File: src/rtl/alu_sequencer_if.sv
// alu_sequencer_if: instruction handshake, ALU bus and status signals of the ALU sequencer
interface alu_sequencer_if #(parameter int WIDTH = 32);
  logic             INSTR_VALID;
  logic [15:0]      INSTR;
  logic             INSTR_READY;
  logic [WIDTH-1:0] ALU_A;
  logic [WIDTH-1:0] ALU_B;
  logic [2:0]       ALU_OP;
  logic [WIDTH-1:0] ALU_O;
  logic             ALU_OF;
  logic             DONE;
  logic [WIDTH-1:0] RESULT;
  logic             OF_STICKY;
  logic             CLR_OF;
  logic             TRAP;
  logic [2:0]       RD_ADDR;
  logic [WIDTH-1:0] RD_DATA;
  modport slave (
    input  INSTR_VALID, INSTR, ALU_O, ALU_OF, CLR_OF, RD_ADDR,
    output INSTR_READY, ALU_A, ALU_B, ALU_OP, DONE, RESULT, OF_STICKY, TRAP, RD_DATA
  );
  modport master (
    output INSTR_VALID, INSTR, ALU_O, ALU_OF, CLR_OF, RD_ADDR,
    input  INSTR_READY, ALU_A, ALU_B, ALU_OP, DONE, RESULT, OF_STICKY, TRAP, RD_DATA
  );
endinterface

File: src/rtl/alu_sequencer.sv
// alu_sequencer: 4-cycle IDLE/READ/EXEC/WB sequencer over an external ALU with 8x WIDTH register file; ALU_SEQ_TRAP_EN enables overflow trap
module alu_sequencer #(
  parameter int WIDTH = 32
) (
  input  logic CLK,
  input  logic RSTN,
  alu_sequencer_if.slave bus
);
  typedef enum logic [1:0] {IDLE, READ, EXEC, WB} state_t;
  state_t           state_q, state_d;
  logic [15:4]      instr_q;
  logic [WIDTH-1:0] rf_q [8];
  logic [WIDTH-1:0] a_q, b_q, res_q, result_q;
  logic [2:0]       op_q;
  logic             ovf_q, done_q, of_q, trap_q;
  logic             hs, wb, wr_en;
  // Next state: IDLE waits for a handshake, the other states last one cycle each
  always_comb begin
    state_d = state_q;
    hs      = state_q == IDLE && bus.INSTR_VALID;
    wb      = state_q == WB;
    state_d = state_q == IDLE ? (bus.INSTR_VALID ? READ : IDLE) :
              state_q == READ ? EXEC :
              state_q == EXEC ? WB : IDLE;
  end
  // State register
  always_ff @(posedge CLK or negedge RSTN) begin
    if (!RSTN) state_q <= IDLE;
    else state_q <= state_d;
  end
  // Datapath: latch instruction, read operands, capture ALU, write back
  always_ff @(posedge CLK or negedge RSTN) begin
    if (!RSTN) begin
      instr_q  <= '0;
      a_q      <= '0;
      b_q      <= '0;
      op_q     <= '0;
      res_q    <= '0;
      ovf_q    <= 1'b0;
      result_q <= '0;
      done_q   <= 1'b0;
      of_q     <= 1'b0;
      for (int i = 0; i < 8; i++) rf_q[i] <= '0;
    end else begin
      done_q <= wb;
      of_q   <= (wb && ovf_q) || (of_q && !bus.CLR_OF);
      if (hs) instr_q <= bus.INSTR[15:4];
      if (state_q == READ) begin
        a_q  <= rf_q[instr_q[9:7]];
        b_q  <= rf_q[instr_q[6:4]];
        op_q <= instr_q[15:13];
      end
      if (state_q == EXEC) begin
        res_q <= bus.ALU_O;
        ovf_q <= bus.ALU_OF;
      end
      if (wb) result_q <= res_q;
      if (wb && wr_en) rf_q[instr_q[12:10]] <= res_q;
    end
  end
`ifdef ALU_SEQ_TRAP_EN
  assign wr_en = instr_q[12:10] != 3'd0 && !ovf_q;
  // Trap flag: set by an overflowing writeback, cleared by the next handshake
  always_ff @(posedge CLK or negedge RSTN) begin
    if (!RSTN) trap_q <= 1'b0;
    else trap_q <= hs ? 1'b0 : (wb && ovf_q) ? 1'b1 : trap_q;
  end
`else
  assign wr_en  = instr_q[12:10] != 3'd0;
  assign trap_q = 1'b0;
`endif
  assign bus.INSTR_READY = state_q == IDLE;
  assign bus.ALU_A       = a_q;
  assign bus.ALU_B       = b_q;
  assign bus.ALU_OP      = op_q;
  assign bus.DONE        = done_q;
  assign bus.RESULT      = result_q;
  assign bus.OF_STICKY   = of_q;
  assign bus.TRAP        = trap_q;
  assign bus.RD_DATA     = rf_q[bus.RD_ADDR];
endmodule

File: src/flat_wrapper.sv
// flat-port wrapper written by rule: the top's interface ports become plain ports
module alu_sequencer_flat 
#(
  parameter int WIDTH = 32
)
  (CLK, RSTN, bus_INSTR_VALID, bus_INSTR, bus_ALU_O, bus_ALU_OF, bus_CLR_OF, bus_RD_ADDR, bus_INSTR_READY, bus_ALU_A, bus_ALU_B, bus_ALU_OP, bus_DONE, bus_RESULT, bus_OF_STICKY, bus_TRAP, bus_RD_DATA);
  alu_sequencer_if #(.WIDTH(WIDTH)) bus_i ();
  input  logic CLK;
  input  logic RSTN;
  input wire logic [$bits(bus_i.INSTR_VALID)-1:0] bus_INSTR_VALID;
  input wire logic [$bits(bus_i.INSTR)-1:0] bus_INSTR;
  input wire logic [$bits(bus_i.ALU_O)-1:0] bus_ALU_O;
  input wire logic [$bits(bus_i.ALU_OF)-1:0] bus_ALU_OF;
  input wire logic [$bits(bus_i.CLR_OF)-1:0] bus_CLR_OF;
  input wire logic [$bits(bus_i.RD_ADDR)-1:0] bus_RD_ADDR;
  output wire logic [$bits(bus_i.INSTR_READY)-1:0] bus_INSTR_READY;
  output wire logic [$bits(bus_i.ALU_A)-1:0] bus_ALU_A;
  output wire logic [$bits(bus_i.ALU_B)-1:0] bus_ALU_B;
  output wire logic [$bits(bus_i.ALU_OP)-1:0] bus_ALU_OP;
  output wire logic [$bits(bus_i.DONE)-1:0] bus_DONE;
  output wire logic [$bits(bus_i.RESULT)-1:0] bus_RESULT;
  output wire logic [$bits(bus_i.OF_STICKY)-1:0] bus_OF_STICKY;
  output wire logic [$bits(bus_i.TRAP)-1:0] bus_TRAP;
  output wire logic [$bits(bus_i.RD_DATA)-1:0] bus_RD_DATA;
  assign bus_i.INSTR_VALID = bus_INSTR_VALID;
  assign bus_i.INSTR = bus_INSTR;
  assign bus_i.ALU_O = bus_ALU_O;
  assign bus_i.ALU_OF = bus_ALU_OF;
  assign bus_i.CLR_OF = bus_CLR_OF;
  assign bus_i.RD_ADDR = bus_RD_ADDR;
  assign bus_INSTR_READY = bus_i.INSTR_READY;
  assign bus_ALU_A = bus_i.ALU_A;
  assign bus_ALU_B = bus_i.ALU_B;
  assign bus_ALU_OP = bus_i.ALU_OP;
  assign bus_DONE = bus_i.DONE;
  assign bus_RESULT = bus_i.RESULT;
  assign bus_OF_STICKY = bus_i.OF_STICKY;
  assign bus_TRAP = bus_i.TRAP;
  assign bus_RD_DATA = bus_i.RD_DATA;
  alu_sequencer #(.WIDTH(WIDTH)) u_core (.CLK(CLK), .RSTN(RSTN), .bus(bus_i));
endmodule
File: config.mk
export PLATFORM = asap7
export DESIGN_NAME = alu_sequencer_flat
export DESIGN_NICKNAME = d
export VERILOG_FILES = /design/src/rtl/alu_sequencer_if.sv /design/src/rtl/alu_sequencer.sv /design/src/flat_wrapper.sv
export SDC_FILE = /design/constraint.sdc
export NUM_CORES = 1
export LEC_CHECK = 0
export BUFFER_PORTS_ARGS = -buffer_cell BUFx2_ASAP7_75t_R
export CAP_MARGIN = 20
export CORE_MARGIN = 1
export CORE_UTILIZATION = 45
export CORNER = TC
export CTS_CLUSTER_SIZE = 25
export DETAILED_ROUTE_END_ITERATION = 8
export HOLD_SLACK_MARGIN = 2.0
export PLACE_DENSITY = 0.62
export SYNTH_ARGS = -nofsm -noshare
export SYNTH_HDL_FRONTEND = slang
export SYNTH_SLANG_ARGS = --single-unit
File: constraint.sdc
# times in ps, capacitances in fF
create_clock -name CLK -period 360 [get_ports CLK]
set_clock_uncertainty 15 [all_clocks]
set_input_delay 18 -clock CLK [delete_from_list [all_inputs] [get_ports CLK]]
set_output_delay 18 -clock CLK [all_outputs]
set_load 5 [all_outputs]
File: asap7_excerpts/config.mk
# Excerpt of asap7/config.mk
# A value set with ?= is a default, which the design's own settings replace.
export DONT_USE_CELLS          = *x1p*_ASAP7* *xp*_ASAP7*
export DONT_USE_CELLS          += SDF* ICG*
export IO_PLACER_H             ?= M4
export IO_PLACER_V             ?= M5
export MIN_ROUTING_LAYER       ?= M2
export MIN_CLK_ROUTING_LAYER   ?= M4
export MAX_ROUTING_LAYER       ?= M7
File: asap7_excerpts/tech.lef
# Excerpt of asap7/lef/asap7_tech_1x_201209.lef
LAYER M2
  TYPE ROUTING ;
  DIRECTION HORIZONTAL ;
  WIDTH 0.018 ;
  PITCH 0.045 0.036 ;
END M2
LAYER M3
  TYPE ROUTING ;
  DIRECTION VERTICAL ;
  PITCH 0.036 ;
  WIDTH 0.018 ;
END M3
LAYER M4
  TYPE ROUTING ;
  DIRECTION HORIZONTAL ;
  PITCH 0.048 ;
  WIDTH 0.024 ;
END M4
LAYER M5
  TYPE ROUTING ;
  DIRECTION VERTICAL ;
  PITCH 0.048 ;
  WIDTH 0.024 ;
END M5
LAYER M6
  TYPE ROUTING ;
  DIRECTION HORIZONTAL ;
  PITCH 0.064 ;
  WIDTH 0.032 ;
END M6
LAYER M7
  TYPE ROUTING ;
  DIRECTION VERTICAL ;
  PITCH 0.064 ;
  WIDTH 0.032 ;
  TYPE ROUTING ;
  DIRECTION VERTICAL ;
END M7
# Excerpt of asap7/lef/asap7sc7p5t_28_R_1x_220121a.lef
SITE asap7sc7p5t
  CLASS CORE ;
  SIZE 0.054 BY 0.270 ;
END asap7sc7p5t
File: asap7_excerpts/setRC.tcl
# Excerpt of asap7/setRC.tcl
# kohm/um and fF/um, for estimates until the routed wires are extracted.
set_layer_rc -layer M2 -resistance 4.62311E-02 -capacitance 1.84542E-01
set_layer_rc -layer M3 -resistance 3.63251E-02 -capacitance 1.53955E-01
set_layer_rc -layer M4 -resistance 2.03083E-02 -capacitance 1.89434E-01
set_layer_rc -layer M5 -resistance 1.93005E-02 -capacitance 1.71593E-01
set_layer_rc -layer M6 -resistance 1.18619E-02 -capacitance 1.76146E-01
set_layer_rc -layer M7 -resistance 1.25311E-02 -capacitance 1.47030E-01
set_wire_rc -signal -resistance 3.23151E-02 -capacitance 1.73323E-01
set_wire_rc -clock -resistance 5.13971E-02 -capacitance 1.44549E-01
File: asap7_excerpts/cells.lib
/* An excerpt, not the whole library; the values are those that the flow read. It holds, for a
   selection of cell families, the type with the most instances after synthesis. Some cells of the
   worst setup path after synthesis are included. Some of that path's arcs have their delay table,
   with only the index points near the path's slews and loads. Units and nominal conditions, the
   same in each file, are given once. Other cells, attributes and tables are omitted. */
/* asap7/lib/NLDM/asap7sc7p5t_AO_RVT_TT_nldm_211120.lib.gz */
library (asap7sc7p5t_AO_RVT_TT_nldm_211120) {
  delay_model : table_lookup;
  capacitive_load_unit (1,ff);
  leakage_power_unit : "1pW";
  time_unit : "1ps";
  voltage_unit : "1V";
  input_threshold_pct_fall : 50;
  input_threshold_pct_rise : 50;
  nom_temperature : 25;
  nom_voltage : 0.7;
  output_threshold_pct_fall : 50;
  output_threshold_pct_rise : 50;
  slew_lower_threshold_pct_fall : 10;
  slew_lower_threshold_pct_rise : 10;
  slew_upper_threshold_pct_fall : 90;
  slew_upper_threshold_pct_rise : 90;
  operating_conditions (PVT_0P7V_25C) {
    process : 1;
    temperature : 25;
    voltage : 0.7;
  }
  cell (AO21x1_ASAP7_75t_R) {
    area : 0.08748;
    leakage_power () {
      value : 121.333;
    }
    pin (Y) {
      direction : output;
      function : "(A1 * A2) + (B)";
    }
    pin (A1) {
      direction : input;
      capacitance : 0.556025;
    }
    pin (A2) {
      direction : input;
      capacitance : 0.57002;
    }
    pin (B) {
      direction : input;
      capacitance : 0.570737;
    }
  }
}
/* asap7/lib/NLDM/asap7sc7p5t_INVBUF_RVT_TT_nldm_220122.lib.gz */
library (asap7sc7p5t_INVBUF_RVT_TT_nldm_211120) {
  lu_table_template (delay_template_7x7_x1) {
    variable_1 : input_net_transition;
    variable_2 : total_output_net_capacitance;
  }
  cell (BUFx4f_ASAP7_75t_R) {
    area : 0.11664;
    pin (Y) {
      direction : output;
      function : "A";
      timing () {
        related_pin : "A";
        timing_sense : positive_unate;
        timing_type : combinational;
        cell_fall (delay_template_7x7_x1) {
          index_1 ("10, 20, 40, 80");
          index_2 ("5.76, 11.52, 23.04");
          values ( \
            "22.2991, 27.5197, 37.2111", \
            "25.9408, 31.1485, 40.7929", \
            "32.2832, 37.5894, 47.3104", \
            "41.0096, 46.4767, 56.3074" \
          );
        }
      }
    }
    pin (A) {
      direction : input;
      capacitance : 1.00419;
    }
  }
  cell (INVx1_ASAP7_75t_R) {
    area : 0.04374;
    leakage_power () {
      value : 51.1588;
    }
    pin (Y) {
      direction : output;
      function : "!A";
    }
    pin (A) {
      direction : input;
      capacitance : 0.619928;
    }
  }
}
/* asap7/lib/NLDM/asap7sc7p5t_SEQ_RVT_TT_nldm_220123.lib */
library (asap7sc7p5t_SEQ_RVT_TT_nldm_220123) {
  lu_table_template (delay_template_7x7) {
    variable_1 : input_net_transition;
    variable_2 : total_output_net_capacitance;
  }
  cell (DFFASRHQNx1_ASAP7_75t_R) {
    area : 0.37908;
    leakage_power () {
      value : 288.555;
    }
    pin (QN) {
      direction : output;
      function : "IQN";
      timing () {
        related_pin : "CLK";
        timing_sense : non_unate;
        timing_type : rising_edge;
        cell_fall (delay_template_7x7) {
          index_1 ("5, 10");
          index_2 ("0.72, 1.44, 2.88");
          values ( \
            "52.3163, 58.133, 67.2161", \
            "54.0278, 59.8579, 68.9454" \
          );
        }
      }
    }
    pin (CLK) {
      direction : input;
      capacitance : 0.462899;
    }
    pin (D) {
      direction : input;
      capacitance : 0.561679;
    }
    pin (RESETN) {
      direction : input;
      capacitance : 0.73979;
    }
    pin (SETN) {
      direction : input;
      capacitance : 1.07945;
    }
    ff (IQN,IQNN) {
      clear : "!SETN";
      clocked_on : "CLK";
      next_state : "!D";
      preset : "!RESETN";
    }
  }
}
/* asap7/lib/NLDM/asap7sc7p5t_SIMPLE_RVT_TT_nldm_211120.lib.gz */
library (asap7sc7p5t_SIMPLE_RVT_TT_nldm_211120) {
  lu_table_template (delay_template_7x7_x1) {
    variable_1 : input_net_transition;
    variable_2 : total_output_net_capacitance;
  }
  cell (AND2x2_ASAP7_75t_R) {
    area : 0.08748;
    leakage_power () {
      value : 149.786;
    }
    pin (Y) {
      direction : output;
      function : "(A * B)";
    }
    pin (A) {
      direction : input;
      capacitance : 0.483326;
    }
    pin (B) {
      direction : input;
      capacitance : 0.526322;
    }
  }
  cell (AND4x1_ASAP7_75t_R) {
    area : 0.10206;
    pin (Y) {
      direction : output;
      function : "(A * B * C * D)";
      timing () {
        related_pin : "D";
        timing_sense : positive_unate;
        timing_type : combinational;
        cell_rise (delay_template_7x7_x1) {
          index_1 ("10, 20, 40");
          index_2 ("0.72, 1.44");
          values ( \
            "30.4969, 34.6569", \
            "32.0554, 36.2086", \
            "34.6562, 38.8643" \
          );
        }
      }
    }
    pin (A) {
      direction : input;
      capacitance : 0.59462;
    }
    pin (B) {
      direction : input;
      capacitance : 0.552521;
    }
    pin (C) {
      direction : input;
      capacitance : 0.549304;
    }
    pin (D) {
      direction : input;
      capacitance : 0.567779;
    }
  }
  cell (NAND2x1_ASAP7_75t_R) {
    area : 0.08748;
    leakage_power () {
      value : 91.2355;
    }
    pin (Y) {
      direction : output;
      function : "(!A) + (!B)";
    }
    pin (A) {
      direction : input;
      capacitance : 0.990183;
    }
    pin (B) {
      direction : input;
      capacitance : 0.990331;
    }
  }
  cell (OR2x6_ASAP7_75t_R) {
    area : 0.17496;
    pin (Y) {
      direction : output;
      function : "(A) + (B)";
      timing () {
        related_pin : "B";
        timing_sense : positive_unate;
        timing_type : combinational;
        cell_fall (delay_template_7x7_x1) {
          index_1 ("10, 20, 40");
          index_2 ("2.88, 5.76");
          values ( \
            "27.1127, 29.956", \
            "29.7347, 32.5773", \
            "34.6605, 37.5154" \
          );
        }
      }
    }
    pin (A) {
      direction : input;
      capacitance : 1.01676;
    }
    pin (B) {
      direction : input;
      capacitance : 1.00292;
    }
  }
}
======== Yosys cells after proc, flatten, opt, wreduce, memory -nomap -nowiden ========
Cells that the tools add are included.
storage, ports and cells
  logic and storage cells ................. 55
  input port bits ......................... 56
  output and inout port bits .............. 135
  bits in registers ....................... 404
cells by class
  magnitude comparators ................... 5
  eq/ne operators ......................... 3
  multiplexer cells ....................... 16
  reductions and logical operators ........ 9
  bitwise operators ....................... 4
operators by type and width
  cell                  number
  $bmux W32 S3          3
  $bwmux W256           1
  $mux W32              7
  $demux W32 S3         1
  $ge A4 B4 Y1 const B  4
  $not A3 Y4            4
  $mux W2               3
  $logic_and A1 B1 Y1   5
  $eq A2 B2 Y1 const B  2
  $lt A4 B1 Y1 const B  1
  $reduce_bool A3 Y1    1
  $eq A2 B1 Y1 const B  1
  $logic_not A2 Y1      1
  $logic_not A1 Y1      1
  $logic_or A1 B1 Y1    1
  $mux W1               1

======== Logic depth before layout (Yosys ltp) ========
  depth in word-level cells ............... 6
  gate-level depth with buffers ........... 8
  depth with buffers taken out ............ 5

======== Least setup slack after synthesis ========
No wires, ideal clock.
  path kind ............................... register to register
  from .................................... register u_core.state_q[0]
  to ...................................... register u_core.rf_q[222] (netlist bit)
  buffers on the path ..................... 3
  stages on the path, launching flop included .. 8
  data arrival time ....................... 230.0 ps
  path slack .............................. 96.2 ps
  data required time ...................... 326.2 ps
  library setup time ...................... 18.8 ps
  clock period less this slack ............ 263.8 ps
  cells stage by stage .................... DFFASRHQNx1 BUFx4f OR2x6 INVx4 AND4x1 BUFx6f BUFx6f OA21x2
on the way
  cells in the longest elaborated chain, start to end .. 2
ends and longest elaborated chain
  what                             line                 text
  from (decl)                      alu_sequencer.sv:10  state_t state_q, state_d;
  from (signal assigned)           alu_sequencer.sv:29  else state_q <= state_d;
  $eq A2 B2 Y1                     alu_sequencer.sv:21  wb = state_q == WB;
  $logic_and A1 B1 Y1              alu_sequencer.sv:58  if (wb && wr_en) rf_q[instr_q[12:10]] <= res_q;
  to (signal, indexed assignment)  alu_sequencer.sv:58
  to (decl)                        alu_sequencer.sv:12  logic [WIDTH-1:0] rf_q [8];
Every way passes these cells.
A chain may end at the register's enable or synchronous reset.

======== Final worst setup path ========
  from .................................... register u_core.instr_q[4] (netlist bit)
  to ...................................... register u_core.b_q[14], in the netlist u_core.bus.ALU_B[14]
on the way
  cells in the longest elaborated chain, start to end .. 4
ends and longest elaborated chain
  what                                         line                 text
  from (decl)                                  alu_sequencer.sv:11  logic [15:4] instr_q;
  from (signal assigned)                       alu_sequencer.sv:47  if (hs) instr_q <= bus.INSTR[15:4];
  $not A3 Y4 (not written as such)             alu_sequencer.sv:50  b_q <= rf_q[instr_q[6:4]];
  $bmux W32 S3                                 alu_sequencer.sv:50
  $mux W32 (not written as such) (2 in a row)  alu_sequencer.sv:50
  to (signal assigned)                         alu_sequencer.sv:50
  to (decl)                                    alu_sequencer.sv:13  logic [WIDTH-1:0] a_q, b_q, res_q, result_q;
Every way passes these cells. The select of a mux whose other input is x is not followed.

======== The excerpt's cells in the synthesized netlist ========
cells by type
  cell type                      number  area of all instances (µm²)
  DFFASRHQNx1                    372     141.018
  AO21x1                         331     28.956
  AND2x2                         287     25.107
  INVx1                          209     9.142
  NAND2x1                        201     17.583
  AND4x1                         4       0.408
  OR2x6                          1       0.175
  BUFx4f                         1       0.117
  types not in the excerpt (21)  982     105.122
  all cells                      2388    327.627

======== Cell delays on the worst setup path before layout ========
No wires, ideal clock.
start of the path
  path kind ............................... register to register
  launch clock arrival .................... 0.0 ps
arc by arc
  cell type    pins       transitions   input slew (ps)  load capacitance (fF)  cell delay (ps)  arrival at the output (ps)
  DFFASRHQNx1  CLK -> QN  rise -> fall  0.0              1.00                   52.9             52.9
  BUFx4f       A -> Y     fall -> fall  23.8             5.86                   27.2             80.1
  OR2x6        B -> Y     fall -> fall  14.7             5.58                   31.0             111.1
  INVx4        A -> Y     fall -> rise  14.6             5.11                   12.2             123.4
  AND4x1       D -> Y     rise -> rise  14.9             1.20                   34.0             157.4
  BUFx6f       A -> Y     rise -> rise  19.1             14.59                  28.2             185.6
  BUFx6f       A -> Y     rise -> rise  25.7             5.84                   23.6             209.2
  OA21x2       A2 -> Y    rise -> rise  13.3             0.56                   20.7             230.0
at the end point
  data arrival time ....................... 230.0 ps
  data required time ...................... 326.2 ps
  path slack .............................. 96.2 ps

==> qor_table.md <==
| Parameter | This run |
|---|---|
| First-pass iteration count of the detailed router | 6 |
| Via total after detailed routing | 25700 |
| DRC violations left | 0 |
| Outcome | completed |
| Library cell with the largest summed area after synthesis | DFFASRHQNx1_ASAP7_75t_R |
| Count of mapped cells out of synthesis | 2388 |
| Internal Pwr Total | 4.77 mW |
| M3 WL | 4.61 mm |
| TritonCTS Buffers | 23 |
| Horiz. Die Dim | 29.0 µm |
| Initial detailed-routing violation count | 645 |
| Max Transition Viols Final | 0 |
| Power density of the placed cells | 21700 nW/µm² |
| Share of post-route cells with drive strength above 1 | 37.0% |
| Relative contribution of sequential cells to total power | 34.5% |
| Post-CTS Setup Repair Bufs | 0 |
| Critical register-to-register path startpoint | u_core.instr_q[4] |
| Number of global-route vias before repair | 22600 |
| Final core utilization | 52.7% |
| Layout area overhead | 15.9% |
| Number of cell rows | 99 |
| Distinct cell type count after synthesis | 29 |
| Worst relative slew slack | 35.4% |
| Remaining global-route overflow | 0 |
| Switching fraction of total power | 42.1% |
| Crit end category | flop |
| Most common cell after layout, fill and taps aside | BUFx2_ASAP7_75t_R |
| Hold buffers post-CTS | 239 |
| Flip-flop cell with the highest count after synthesis | DFFASRHQNx1_ASAP7_75t_R |
| Routed length per placed instance | 2.76 µm |
| TritonCTS clock tree | built |
| Data required time of the worst path | 415 ps |
| Count of endpoints failing hold in the final timing report | 0 |
| Worst vdd ir | 10100 µV |
| Gate power share | 54.1% |
| Buffer and inverter count on the worst path | 1 |
| Clock buffer depth | 3 |
| Die outline height | 29.0 µm |
| Routed wire length | 9.13 mm |
| Setup repair after global routing missed its margin | no |
| Global routing usage summed across all routing layers | 12.8% |
| Fin crit share | 95.3% |
| Final min period | 343 ps |
| Worst path slowest cell | DFFASRHQNx1_ASAP7_75t_R |
| Depth of the CTS H-tree | 1 |
| Final instance area | 380 µm² |
| Part of the power in the clock network | 11.4% |
| Critical path data arrival time | 398 ps |
| Synth Warn # | 1 |
| CTS Root Buffer Type | BUFx8_ASAP7_75t_R |
| Worst R2R Path Depth | 5 |
| Leakage power | 263 nW |
| PostCTS Resize Cnt | 0 |
| CP delay by family, top | flip-flops |
| Post-synthesis instance area | 328 µm² |
| HPWL after DPL | 5.64 mm |
| Synth Register Bits | 372 |
| Sequential element share of the synthesized area | 43.0% |
| Largest net degree at the start of global routing | 132 |
| Kind of start point of the critical path | flop |
| Post-synthesis area per instance | 0.137 µm² |
| Worst min-delay path class | in2async |
| # diodes | 0 |
| Critical path start-end classification | reg2reg |
| Clock slew seen by the registers of the worst setup and hold paths | 16 ps |
| R2R setup slack | 17 ps |
| Worst R2R End | u_core.bus.ALU_B[14] |
| Worst-skew pair later-pin latency | 96 ps |
| Post-route M2 wirelength | 3.34 mm |
| Io pins | 191 |
| Full die area | 840 µm² |
| Fmax achieved | 2920 MHz |
| Area share of the largest cell type after synthesis | 43.0% |
| M4 layer wire length in the routed design | 984 µm |
| Cell area after placement | 353 µm² |
| Reported max-cap violation count | 0 |
| Largest stage delay on the critical path | 74 ps |
| Initial core utilization | 45.5% |
| Top cells by area in the synthesized netlist | DFFASRHQNx1_ASAP7_75t_R 43%, AO21x1_ASAP7_75t_R 8.8%, AND2x2_ASAP7_75t_R 7.7% |
| Post-synth ARST share | 100% |
| Clock sink count | 372 |
| Switching power total | 3.47 mW |
| Port Buffers | 185 |
| Cell Chain, Critical Path | BUFx24 > AND2x2 > AO21x1 > AOI22x1 > OA211x2 |
| Wire length of the first global-routing pass | 13.3 mm |
| Post-DR vias/cell | 7.78 |
| Maximum fanout count along the critical path | 131 |
| Core ar. | 720 µm² |
| Final setup vio count | 0 |
| Slew at the pin with the worst max-slew slack | 207 ps |
| Number of nets in the layout | 3105 |
| Most frequent cells in the layout | 425 x BUFx2_ASAP7_75t_R, 372 x DFFASRHQNx1_ASAP7_75t_R, 372 x TIEHIx1_ASAP7_75t_R |
| Detail Route Antenna Nets | 0 |
| Aggregate negative setup slack | 0 ps |
| Final Wtd Congestion | 0.567 |
## power by group through the flow
| stage | Clock, mW | Combinational [mW] | Sequential, mW |
|---|---|---|---|
| 2_1_floorplan | 0 | 3.83 | 2.61 |
| 3_3_place_gp | 0 | 4.24 | 2.85 |
| 5_1_grt | 0.977 | 4.63 | 2.89 |
| 3_5_place_dp | 0 | 4.29 | 2.87 |
| 4_1_cts | 0.942 | 4.43 | 2.84 |
| 6_report | 0.937 | 4.46 | 2.84 |
## flip-flops by register name (all words and copies together), names as in the netlist
signal and count:
u_core.bus.RESULT 32, u_core.bus.ALU_A 32, u_core.ovf_q 1, u_core.state_q 2, u_core.res_q 32, u_core.rf_q 224
u_core.bus.ALU_OP 3, u_core.bus.DONE 1, u_core.bus.OF_STICKY 1, u_core.instr_q 12, u_core.bus.ALU_B 32
## cell type report
class	count	area, µm²
Clock buffer	33	8.31
Clock inverter	6	0.539
Fill cell	3869	341
Inverter	213	9.43
Multi-Input combinational cell	1565	157
Sequential cell	372	141
Tap cell	248	7.23
Tie cell	373	16.3
Timing Repair Buffer	501	39.9
## worst min-delay path: cells and delay by family
family / cells / cell delay, ps
buffers and inverters: 5 / 142
## layer usage
layer  up-vias  share of wire [%]  GRT usage [%]
M4         217                 11           2.05
M3        1774                 50           27.4
M7           -                  0              0
M6           0                  0              0
M1        9001                  -              -
M2       14800                 37           31.0
M5           0                2.1           1.90
## worst max-delay path by stage
stage | cells past startpoint | from | to | slack [ps]
2_1_floorplan | 7 | u_core.state_q[0] | u_core.rf_q[222] | 96
6_report | 5 | u_core.instr_q[4] | u_core.bus.ALU_B[14] | 17
3_5_place_dp | 6 | u_core.state_q[1] | u_core.rf_q[104] | 49
5_1_grt | 5 | u_core.rf_q[133] | bus_RD_DATA[5] | 9
3_3_place_gp | 6 | u_core.state_q[1] | u_core.rf_q[96] | 54
4_1_cts | 5 | u_core.rf_q[133] | bus_RD_DATA[5] | 17
## cells by family after synthesis
group,synth area share [%]
other,0.0267
and+or+nand+nor,16.6
buffers and inverters,9.05
DFF,43.0
xor gates and xnor gates,0.0490
AOI/OAI and AO/OA,31.2
## cell usage after synthesis, types with 2 or more instances
cell,number
BUFx3_ASAP7_75t_R,24
DFFASRHQNx1_ASAP7_75t_R,372
AND4x1_ASAP7_75t_R,4
OA21x2_ASAP7_75t_R,194
BUFx6f_ASAP7_75t_R,13
OAI21x1_ASAP7_75t_R,32
AO21x1_ASAP7_75t_R,331
BUFx12f_ASAP7_75t_R,9
OR3x1_ASAP7_75t_R,2
NOR2x1_ASAP7_75t_R,112
AOI21x1_ASAP7_75t_R,128
BUFx2_ASAP7_75t_R,189
NAND2x1_ASAP7_75t_R,201
AND3x1_ASAP7_75t_R,6
INVx1_ASAP7_75t_R,209
OR4x1_ASAP7_75t_R,6
AO221x1_ASAP7_75t_R,94
OA211x2_ASAP7_75t_R,102
INVx2_ASAP7_75t_R,3
AND2x2_ASAP7_75t_R,287
AOI22x1_ASAP7_75t_R,62
## stage by stage
| step | instances | setup WS, ps | power, mW | hold slack [ps] |
|---|---|---|---|---|
| after detailed placement | 3033 | 49.1 | 7.16 | 13.2 |
| after CTS | 3311 | 17.2 | 8.22 | 3.05 |
| after global placement | 3033 | 54.0 | 7.10 | 13.6 |
| after global routing | 3311 | 9.25 | 8.50 | 5.03 |
| after floorplan | 2759 | 96.2 | 6.44 | -18.2 |
| final | 3311 | 17.1 | 8.24 | 11.2 |
No activity file was read; power rests on OpenSTA's default activity.
